[config.mk]
export PLATFORM = asap7
export DESIGN_NAME = imem_loader
export DESIGN_NICKNAME = d
export VERILOG_FILES = /design/src/rtl/imem_loader.sv
export SDC_FILE = /design/constraint.sdc
export NUM_CORES = 1
export LEC_CHECK = 0
export ABC_AREA = 1
export CELL_PAD_IN_SITES_DETAIL_PLACEMENT = 1
export CELL_PAD_IN_SITES_GLOBAL_PLACEMENT = 2
export CORE_UTILIZATION = 44
export CORNER = TC
export DETAILED_ROUTE_END_ITERATION = 8
export DONT_BUFFER_PORTS = 1
export GPL_TIMING_DRIVEN = 0
export PLACE_DENSITY_LB_ADDON = 0.1
export SKIP_CTS_REPAIR_TIMING = 1
export SLEW_MARGIN = 20
export SYNTH_ARGS = -nofsm -noshare
export SYNTH_HDL_FRONTEND = slang
export SYNTH_SLANG_ARGS = --single-unit
[constraint.sdc]
# times in ps, capacitances in fF
create_clock -name clk -period 824 [get_ports clk]
set_input_delay 82.4 -clock clk [delete_from_list [all_inputs] [get_ports clk]]
set_output_delay 82.4 -clock clk [all_outputs]
set_load 0.5 [all_outputs]
[src/rtl/imem_loader.sv]
// imem_loader
// Owns the write side of the CPU instruction memory. A start pulse zero-fills
// the whole memory. The loader then accepts a byte stream over a valid/ready
// handshake and writes it sequentially from address 0, big-endian. A clean,
// word-aligned end of program raises cpu_enable to release the pipeline.
//
// Ports:
//   clk, rst        clock, asynchronous active-high reset
//   start           single-cycle load request (honoured in IDLE/RUN/ERROR)
//   s_valid/s_data/s_last/s_ready   program byte stream handshake
//   mem_we/mem_addr/mem_wdata       instruction memory byte write port
//   cpu_enable      CPU run enable
//   done            program loaded successfully
//   error           load failed (misaligned length or overflow)
//   byte_count      bytes accepted in the current/last load
module imem_loader #(
  parameter int MEM_BYTES = 2048,
  parameter int ADDR_W    = 11
) (
  input  logic              clk,
  input  logic              rst,
  input  logic              start,
  input  logic              s_valid,
  input  logic [7:0]        s_data,
  input  logic              s_last,
  output logic              s_ready,
  output logic              mem_we,
  output logic [ADDR_W-1:0] mem_addr,
  output logic [7:0]        mem_wdata,
  output logic              cpu_enable,
  output logic              done,
  output logic              error,
  output logic [ADDR_W:0]   byte_count
);

  typedef enum logic [2:0] {
    ST_IDLE  = 3'd0,
    ST_CLEAR = 3'd1,
    ST_LOAD  = 3'd2,
    ST_RUN   = 3'd3,
    ST_ERROR = 3'd4
  } state_t;

  localparam logic [ADDR_W-1:0] LAST_ADDR  = ADDR_W'(MEM_BYTES - 1);
  localparam logic [ADDR_W:0]   FULL_COUNT = (ADDR_W+1)'(MEM_BYTES);

  state_t              state_r, state_s;
  logic                mem_we_r, mem_we_s;
  logic [ADDR_W-1:0]   mem_addr_r, mem_addr_s;
  logic [7:0]          mem_wdata_r, mem_wdata_s;
  logic                cpu_enable_r, cpu_enable_s;
  logic                done_r, done_s;
  logic                error_r, error_s;
  logic [ADDR_W:0]     byte_count_r, byte_count_s;
  logic                handshake_s;
  logic [ADDR_W:0]     count_inc_s;

  // s_ready is the only combinational output: it is a pure state decode.
  assign s_ready     = (state_r == ST_LOAD);
  assign handshake_s = s_valid && (state_r == ST_LOAD);
  assign count_inc_s = byte_count_r + (ADDR_W+1)'(1);

  assign mem_we     = mem_we_r;
  assign mem_addr   = mem_addr_r;
  assign mem_wdata  = mem_wdata_r;
  assign cpu_enable = cpu_enable_r;
  assign done       = done_r;
  assign error      = error_r;
  assign byte_count = byte_count_r;

  // State register.
  always_ff @(posedge clk or posedge rst) begin
    if (rst) begin
      state_r <= ST_IDLE;
    end else begin
      state_r <= state_s;
    end
  end

  // Next-state and next-output decode; outputs are registered one cycle later.
  always_comb begin
    state_s      = state_r;
    mem_we_s     = 1'b0;
    mem_addr_s   = mem_addr_r;
    mem_wdata_s  = mem_wdata_r;
    cpu_enable_s = cpu_enable_r;
    done_s       = done_r;
    error_s      = error_r;
    byte_count_s = byte_count_r;

    case (state_r)
      ST_IDLE, ST_RUN, ST_ERROR: begin
        if (start) begin
          // The first clear write (address 0) is presented in the cycle
          // right after start is sampled; run/status flags drop together.
          state_s      = ST_CLEAR;
          mem_we_s     = 1'b1;
          mem_addr_s   = {ADDR_W{1'b0}};
          mem_wdata_s  = 8'h00;
          byte_count_s = {(ADDR_W+1){1'b0}};
          cpu_enable_s = 1'b0;
          done_s       = 1'b0;
          error_s      = 1'b0;
        end else begin
          state_s = state_r;
        end
      end

      ST_CLEAR: begin
        // mem_addr_r doubles as the sweep counter.
        if (mem_addr_r == LAST_ADDR) begin
          state_s  = ST_LOAD;
          mem_we_s = 1'b0;
        end else begin
          mem_we_s    = 1'b1;
          mem_addr_s  = mem_addr_r + ADDR_W'(1);
          mem_wdata_s = 8'h00;
        end
      end

      ST_LOAD: begin
        if (handshake_s) begin
          mem_we_s     = 1'b1;
          mem_addr_s   = byte_count_r[ADDR_W-1:0];
          mem_wdata_s  = s_data;
          byte_count_s = count_inc_s;
          if (s_last) begin
            if (count_inc_s[1:0] == 2'b00) begin
              state_s      = ST_RUN;
              cpu_enable_s = 1'b1;
              done_s       = 1'b1;
            end else begin
              state_s = ST_ERROR;
              error_s = 1'b1;
            end
          end else if (count_inc_s == FULL_COUNT) begin
            // Memory is full but the program has not ended.
            state_s = ST_ERROR;
            error_s = 1'b1;
          end else begin
            state_s = ST_LOAD;
          end
        end else begin
          state_s = ST_LOAD;
        end
      end

      default: begin
        state_s      = ST_IDLE;
        mem_addr_s   = {ADDR_W{1'b0}};
        mem_wdata_s  = 8'h00;
        cpu_enable_s = 1'b0;
        done_s       = 1'b0;
        error_s      = 1'b0;
        byte_count_s = {(ADDR_W+1){1'b0}};
      end
    endcase
  end

  // Output registers; reset clears everything immediately so no write escapes.
  always_ff @(posedge clk or posedge rst) begin
    if (rst) begin
      mem_we_r     <= 1'b0;
      mem_addr_r   <= {ADDR_W{1'b0}};
      mem_wdata_r  <= 8'h00;
      cpu_enable_r <= 1'b0;
      done_r       <= 1'b0;
      error_r      <= 1'b0;
      byte_count_r <= {(ADDR_W+1){1'b0}};
    end else begin
      mem_we_r     <= mem_we_s;
      mem_addr_r   <= mem_addr_s;
      mem_wdata_r  <= mem_wdata_s;
      cpu_enable_r <= cpu_enable_s;
      done_r       <= done_s;
      error_r      <= error_s;
      byte_count_r <= byte_count_s;
    end
  end

endmodule

# Yosys cells after proc, flatten, opt, wreduce, memory -nomap -nowiden
# Cells that the tools add are included.
# totals
word_cells,65
in_bits,13
output_inout_bits,36
register_bits,37
# op_classes
n_reduce_logical,9
mux,32
eq_ne,14
n_addsub,2
n_bitwise,1
# ops
op,count
$pmux 12 s3,1
$mux 11,3
$pmux 11 s3,1
$mux 12,2
$mux 8,3
$pmux 8 s3,1
$mux 3,6
$add 12x1->12 const B,1
$eq 12x12->1 const B,1
$add 11x1->11 const B,1
$eq 11x11->1 const B,1
$mux 1,11
$reduce_and 5->1,2
$pmux 1 s3,3
$pmux 3 s3,1
$ne 2x2->1 const B,4
$eq 3x2->1 const B,2
$reduce_and 3->1,2
$ne 2x1->1 const B,2
$eq 3x1->1 const B,1
$eq 3x3->1 const B,1
$logic_not 3->1,1
$ne 3x2->1 const B,1
$ne 3x3->1 const B,1
5 further kinds,5

# Depth between registers and ports, before layout
# Gate-level depths: netlist (run 1).
# logic_depth
word_depth,6
ltp_mapped,10
mapped_depth_nobuf,9

# Least setup slack after synthesis (run 1)
# No wires, ideal clock.
# synth_timing
kind,reg2reg
start,reg state_r[0]
end,reg mem_addr_r[2] (netlist: mem_addr[2])
setup_slack_ps,527.5
synth_period_minus_slack_ps,296.5
required_time_ps,799.8
path_buffers,1
stages_incl_launch_ff,10
arrival_time_ps,272.3
setup_ps,24.2
cell_sequence,DFFASRHQNx1 > INVx4 > NOR2x2 > NAND2x2 > NOR2x2 > INVx3 > AND2x4 > NAND2x2 > BUFx6f > OAI21x1
# synth_via
elab_chain_len,4
elab_cells_between_ends,12
classes_between,7 x eq/ne; 1 x mux; 4 x reduce/logical
# synth_lines
element,line,text
from (decl),47,"state_t state_r, state_s;"
from (signal assigned),76,state_r <= state_s;
$eq 3x2->1 (tied with other cells),91,case (state_r)
$reduce_or 3->1 / $logic_and 1x1->1 (equally long branches),"91, 60",
$ne 2x2->1 (no line) / $ne 2x1->1 (equally long branches),--,
$reduce_and 3->1 (no line),--,
to (signal assigned),164,mem_addr_r <= {ADDR_W{1'b0}};
to (signal assigned),172,mem_addr_r <= mem_addr_s;
to (decl),49,"logic [ADDR_W-1:0] mem_addr_r, mem_addr_s;"
# Parallel ways exist; a longest one is shown, timed or not.
# A chain may end at the register's enable or synchronous reset.

# Final worst setup path (run 1)
# layout_timing
start,reg state_r[0]
end,out s_ready
# layout_via
elab_chain_len,1
# layout_lines
element,line,text
$eq 3x2->1,59,assign s_ready = (state_r == ST_LOAD);
to (decl),26,"output logic s_ready,"
# Every way passes these cells.

==> results of run 1 <==
[cell families after synthesis]
| group | Yosys count | synth area share, % |
|---|---|---|
| AOI/OAI and AO/OA | 72 | 22.5 |
| xor gates and xnor gates | 5 | 2.19 |
| buffers and inverters | 60 | 9.38 |
| DFF | 37 | 38.2 |
| other | 1 | 0.119 |
| and+or+nand+nor | 106 | 27.5 |
[cell type report]
class | instances | area, um^2
multi-input combinational | 183 | 19.2
clock buffer | 6 | 0.437
fill | 608 | 39.8
tie | 37 | 1.62
sequential | 37 | 14.0
clock inverter | 2 | 0.175
inverter | 52 | 2.38
tap | 66 | 1.92
timing repair buffer | 1 | 0.262
buffer | 8 | 1.08
[registers in the layout (all words and copies together) (netlist names)]
name        cells
mem_addr       11
mem_we          1
done            1
mem_wdata       8
byte_count     12
state_r         3
error           1
[per-layer routing]
layer,up-vias,global-route usage [%],part of all wire (%)
M1,931,-,-
M2,1368,17.1,40
M3,115,14.2,47
M4,33,2.87,9.4
M5,0,1.97,4.1
M6,0,0,0
M7,-,0,0
[report_power, final]
part	internal, mW	switching [mW]	total (mW)
Combinational	0.0468	0.0919	0.139
Clock	0.00868	0.0192	0.0279
Sequential	0.0533	0.0112	0.0645
Total	0.109	0.122	0.231
[how the worst max path moves through the flow]
| stage | startpoint | to | slack, ps | depth (start not counted) |
|---|---|---|---|---|
| final | state_r[0] | s_ready | 452 | 5 |
| after global routing | state_r[0] | s_ready | 437 | 5 |
| after CTS | state_r[0] | s_ready | 449 | 5 |
| after detailed placement | state_r[0] | mem_wdata[5] | 502 | 9 |
| after global placement | state_r[0] | mem_addr[0] | 503 | 9 |
| after floorplan | state_r[0] | mem_addr[2] | 528 | 9 |
[through the flow]
step	utilization [%]	cell area, um^2	cells
floorplan	-	38.3	317
global placement	49.7	40.2	383
detailed placement	50.1	40.5	384
CTS	50.8	41.1	392
global route	50.8	41.1	392
finish	50.8	41.1	392
[worst max-delay path: stages, from the launching register on]
cell and delay [ps]:
DFFASRHQNx1 92, INVx4 20, NOR2x2 18, NAND2x2 33, INVx1 24, BUFx2 44
[layout by cell type, fill, tap and decap left out, drive strengths merged, types with 5 or more instances in the layout]
| master | count |
|---|---|
| AND2 | 5 |
| AND3 | 6 |
| AO21 | 10 |
| AOI21 | 15 |
| AOI22 | 7 |
| BUF | 15 |
| DFFASRHQN | 37 |
| INV | 54 |
| NAND2 | 55 |
| NOR2 | 28 |
| OA21 | 5 |
| OAI21 | 34 |
| OR3 | 6 |
| TIEHI | 37 |
| XOR2 | 5 |
==> impl_metrics.tcl, run 1 <==
set metrics [dict create \
    outcome "completed" \
    critical_path.max_fanout 10 \
    synth_top_area_share_pct 38.2 \
    ys_async_sr_fraction_pct 100 \
    yosys-top-cells-count "NAND2x1 (50), INVx1 (49), DFFASRHQNx1 (37), OAI21x1 (34), NOR2x1 (25)" \
    wl_m2_um 282 \
    leakagePower_nw 27.9 \
    insertion_delay_ps 55 \
    routed_wl_um 709 \
    core_area_um2 80.8 \
    finalMaxSlewViolations 0 \
    drc 0 \
    grt_max_degree 22 \
    seq_area_frac_synth_pct 38.2 \
    r2r-end "mem_wdata[5]" \
    ioPinCount 49 \
    worst_pin_slew_ps 93.5 \
    wl_per_cell_um 1.81 \
    die_y_um 11.1 \
    avgSynthCellArea_um2 0.131 \
    start_kind "flip-flop" \
    start_util_pct 45.4 \
    fp.dieW_um 11.1 \
    cp.arrival_ps 290 \
    ir_drop_mv 1.41 \
    fin_tns_setup_ps 0 \
    power_density_nw_per_um2 5630 \
    clkSinkCount 37 \
    hp-class "input port to async pin" \
    first_pass_iters 4 \
    relSlewSlack_pct 70.8 \
    ff2ff_setup_slack_ps 496 \
    cts_root_buf "BUFx2" \
    dp_slack_ps 502 \
    setup_viol 0 \
    cts_made_buffers 5 \
    drive_above_1_share_pct 13.8 \
    grt_pass1_vias 2408 \
    synthToLayoutAreaGrowth_pct 12.0 \
    hold_viol 0 \
    fin_crit_sh_pct 45.2 \
    place.gp.congestion 0.519 \
    syn_inst 281 \
    worstReg2RegStart "state_r[0]" \
    grt.overflow.total 0 \
    yosysTopAreaCell "DFFASRHQNx1" \
    crit_path_end_kind "output port" \
    critPathKind "flip-flop to output port" \
    vias 2447 \
    holdWs_ps 19.4 \
    fmax_mhz 2690 \
    cts_max_path_buffers 2 \
    htree_levels 2 \
    gr-usage-all-layers_pct 7.38 \
    m4_length_um 67 \
    synthesis.area_um2 36.7 \
    postRouteAntennaNets 0 \
    cts_tree "built" \
    cp.required_ps 742 \
    drtIter0Drc 26 \
    diodes 0 \
    finalClockSkew_ps 5.87 \
    dieArea_um2 124 \
    synthMostInstantiatedCell "NAND2x1" \
    synth_cell_types 29 \
    drv_cap 0 \
    final.min_clock_period_ps 372 \
    clk_pin_slew_ps 37 \
    synth_seq_cells 37 \
    portBuffers 0 \
    rsz0062_at_grt "false" \
    power_mw 0.231 \
    r2r_cells 9 \
    m3_length_um 330 \
    grt_pass1_wl_um 1170 \
    synthTopCellsByArea "DFFASRHQNx1 (38%), NAND2x1 (12%), OAI21x1 (11%)" \
    fin_nets 338 \
    viasPerCell 6.24 \
    row_count 33 \
    synthFlopType "DFFASRHQNx1" \
    fin_ws_ps 452 \
    dp_hpwl_um 553 \
    ys.warnings.count 1 \
]
(Power assumes the default switching activity.)
==> run 2, diff against run 1 <==
Settings changed: ABC_AREA 1 to 0, CORE_UTILIZATION 44 to 36.
Clock period 824 ps to 330 ps, I/O delays scaled along.
==> impl_metrics.tcl, run 2 <==
set metrics [dict create \
    wl_per_cell_um 1.90 \
    htree_levels 2 \
    drive_above_1_share_pct 30.7 \
    diodes 0 \
    final.min_clock_period_ps 350 \
    dp_hpwl_um 540 \
    die_y_um 11.3 \
    r2r-end "mem_addr[7]" \
    violations "negative setup slack" \
    fin_area_um2 39.0 \
    dp_slack_ps -51.3 \
    synth_top_area_share_pct 45.4 \
    final_common_cell "INVx1" \
    synth_comb_area_leader "compound AO/OA/AOI/OAI gates" \
    worst_pin_slew_ps 69.2 \
    insertion_delay_ps 54 \
    grt_pass1_wl_um 1120 \
    synth_compound_area_share_pct 24.7 \
    clkSinkCount 37 \
    place.gp.congestion 0.533 \
    portBuffers 0 \
    drtIter0Drc 76 \
    synthToLayoutAreaGrowth_pct 26.2 \
    cts_max_path_buffers 2 \
    fmax_mhz 2860 \
    yosys-top-cells-count "INVx1 (45), DFFASRHQNx1 (37), AO21x1 (21), AND3x1 (19), OR3x1 (18)" \
    first_pass_iters 4 \
    crit_end "mem_addr[7]" \
    cts_tree "built" \
    largest_reg_flops 12 \
    power_density_nw_per_um2 9020 \
    grt_pass1_vias 2137 \
    wl_m2_um 279 \
    cp.arrival_ps 388 \
    clk_pin_slew_ps 35 \
    worstReg2RegStart "mem_addr[0]" \
    rsz0062_at_grt "true" \
    hold_viol 0 \
    crit_path_end_kind "flip-flop" \
    gr-usage-all-layers_pct 7.14 \
    cp.required_ps 368 \
    ioPinCount 49 \
    ys_async_sr_fraction_pct 100 \
    postRouteAntennaNets 0 \
    critical_path.max_fanout 8 \
    yosys.area_share.simple_pct 19.1 \
    routed_wl_um 729 \
    ff2ff_setup_slack_ps -20 \
    fin_crit_sh_pct 106 \
    final_cells 384 \
    setup_viol 20 \
    highest_layer "M5" \
    synth_xor_area_share_pct 1.56 \
    vias 2394 \
    fin_ws_ps -19.6 \
    leakagePower_nw 32.8 \
    seq_area_frac_synth_pct 45.4 \
    m3_length_um 356 \
    m4_length_um 67 \
    row_count 34 \
    start_kind "flip-flop" \
    hp-class "input port to async pin" \
    viasPerCell 6.23 \
    finalClockSkew_ps 6.01 \
    grt.overflow.total 0 \
    synthTopCellsByArea "DFFASRHQNx1 (45%), INVx1 (6.4%), AO21x1 (5.9%)" \
    core_area_um2 84.8 \
    synth_seq_cells 37 \
    cts_made_buffers 5 \
    synthMostInstantiatedCell "INVx1" \
    drc 0 \
    drv_cap 0 \
    startpoint "mem_addr[0]" \
    fp.dieW_um 11.3 \
    final_cell_mix "INVx1 (42), DFFASRHQNx1 (37), TIEHIx1 (37), BUFx3 (26), BUFx2 (23)" \
    finalMaxSlewViolations 0 \
    fin_util_pct 46.0 \
    avgSynthCellArea_um2 0.133 \
    placed_cell_area_um2 34.7 \
    fin_nets 328 \
    synth_cell_types 28 \
    yosysTopAreaCell "DFFASRHQNx1" \
    start_util_pct 36.5 \
    dieArea_um2 127 \
    outcome "complete, but fails checks" \
    ir_drop_mv 2.39 \
    synthFlopType "DFFASRHQNx1" \
    synthesis.area_um2 30.9 \
    relSlewSlack_pct 78.4 \
    critPathKind "flip-flop to flip-flop" \
    cts_root_buf "BUFx2" \
    ys.warnings.count 1 \
    synth_fa_ha_area_share_pct 0 \
    placed_cells 337 \
    r2r_cells 7 \
    grt_max_degree 25 \
    syn_inst 232 \
]
[run 2: per-layer routing]
layer,track usage [%],vias to the layer above
M7,0,-
M6,0,0
M5,1.84,0
M4,2.81,29
M3,14.4,122
M2,15.8,1331
M1,-,912
[run 2: cells by family after synthesis]
group,after synthesis
AO/OA/AOI/OAI,70
XOR/XNOR,3
buffers and inverters,55
flip-flops,37
other,1
AND/OR/NAND/NOR,66
[run 2: worst min path at each step]
stage,endpoint,from,cells past startpoint
6_report,mem_addr[5],rst,3
5_1_grt,mem_wdata[6],s_data[6],3
4_1_cts,byte_count[6],rst,1
3_5_place_dp,byte_count[5],rst,1
3_3_place_gp,mem_wdata[7],s_data[7],2
2_1_floorplan,mem_wdata[6],s_data[6],2
[run 2: stage by stage]
step                TNS (ps)  power (mW)  hold slack, ps
finish                  -269       0.352            3.12
global route            -471       0.366           0.802
CTS                     -891       0.336           -21.1
detailed placement      -712       0.248            43.9
global placement        -725       0.247            51.5
floorplan               -220       0.234            51.2
[run 2: worst max-delay path: stages, from the launching register on]
cell	delay, ps
DFFASRHQNx1	78
OR5x1	50
OR3x2	45
OR5x1	54
BUFx6f	24
OAI21x1	30
AO221x1	32
OA21x2	22
[run 2: power by group]
part | switching [mW] | total (mW) | internal, mW
Combinational | 0.0520 | 0.120 | 0.0674
Sequential | 0.0227 | 0.144 | 0.121
Clock | 0.0453 | 0.0890 | 0.0437
Total | 0.120 | 0.352 | 0.232
[run 2: area by class of cell]
| class | instances | area (um^2) |
|---|---|---|
| Fill cell | 613 | 45.8 |
| Multi-Input combinational cell | 139 | 14.1 |
| Sequential cell | 37 | 14.0 |
| Timing Repair Buffer | 41 | 3.50 |
| Inverter | 45 | 2.01 |
| Tap cell | 68 | 1.98 |
| Tie cell | 37 | 1.62 |
| Buffer | 9 | 0.977 |
| Clock buffer | 8 | 0.846 |
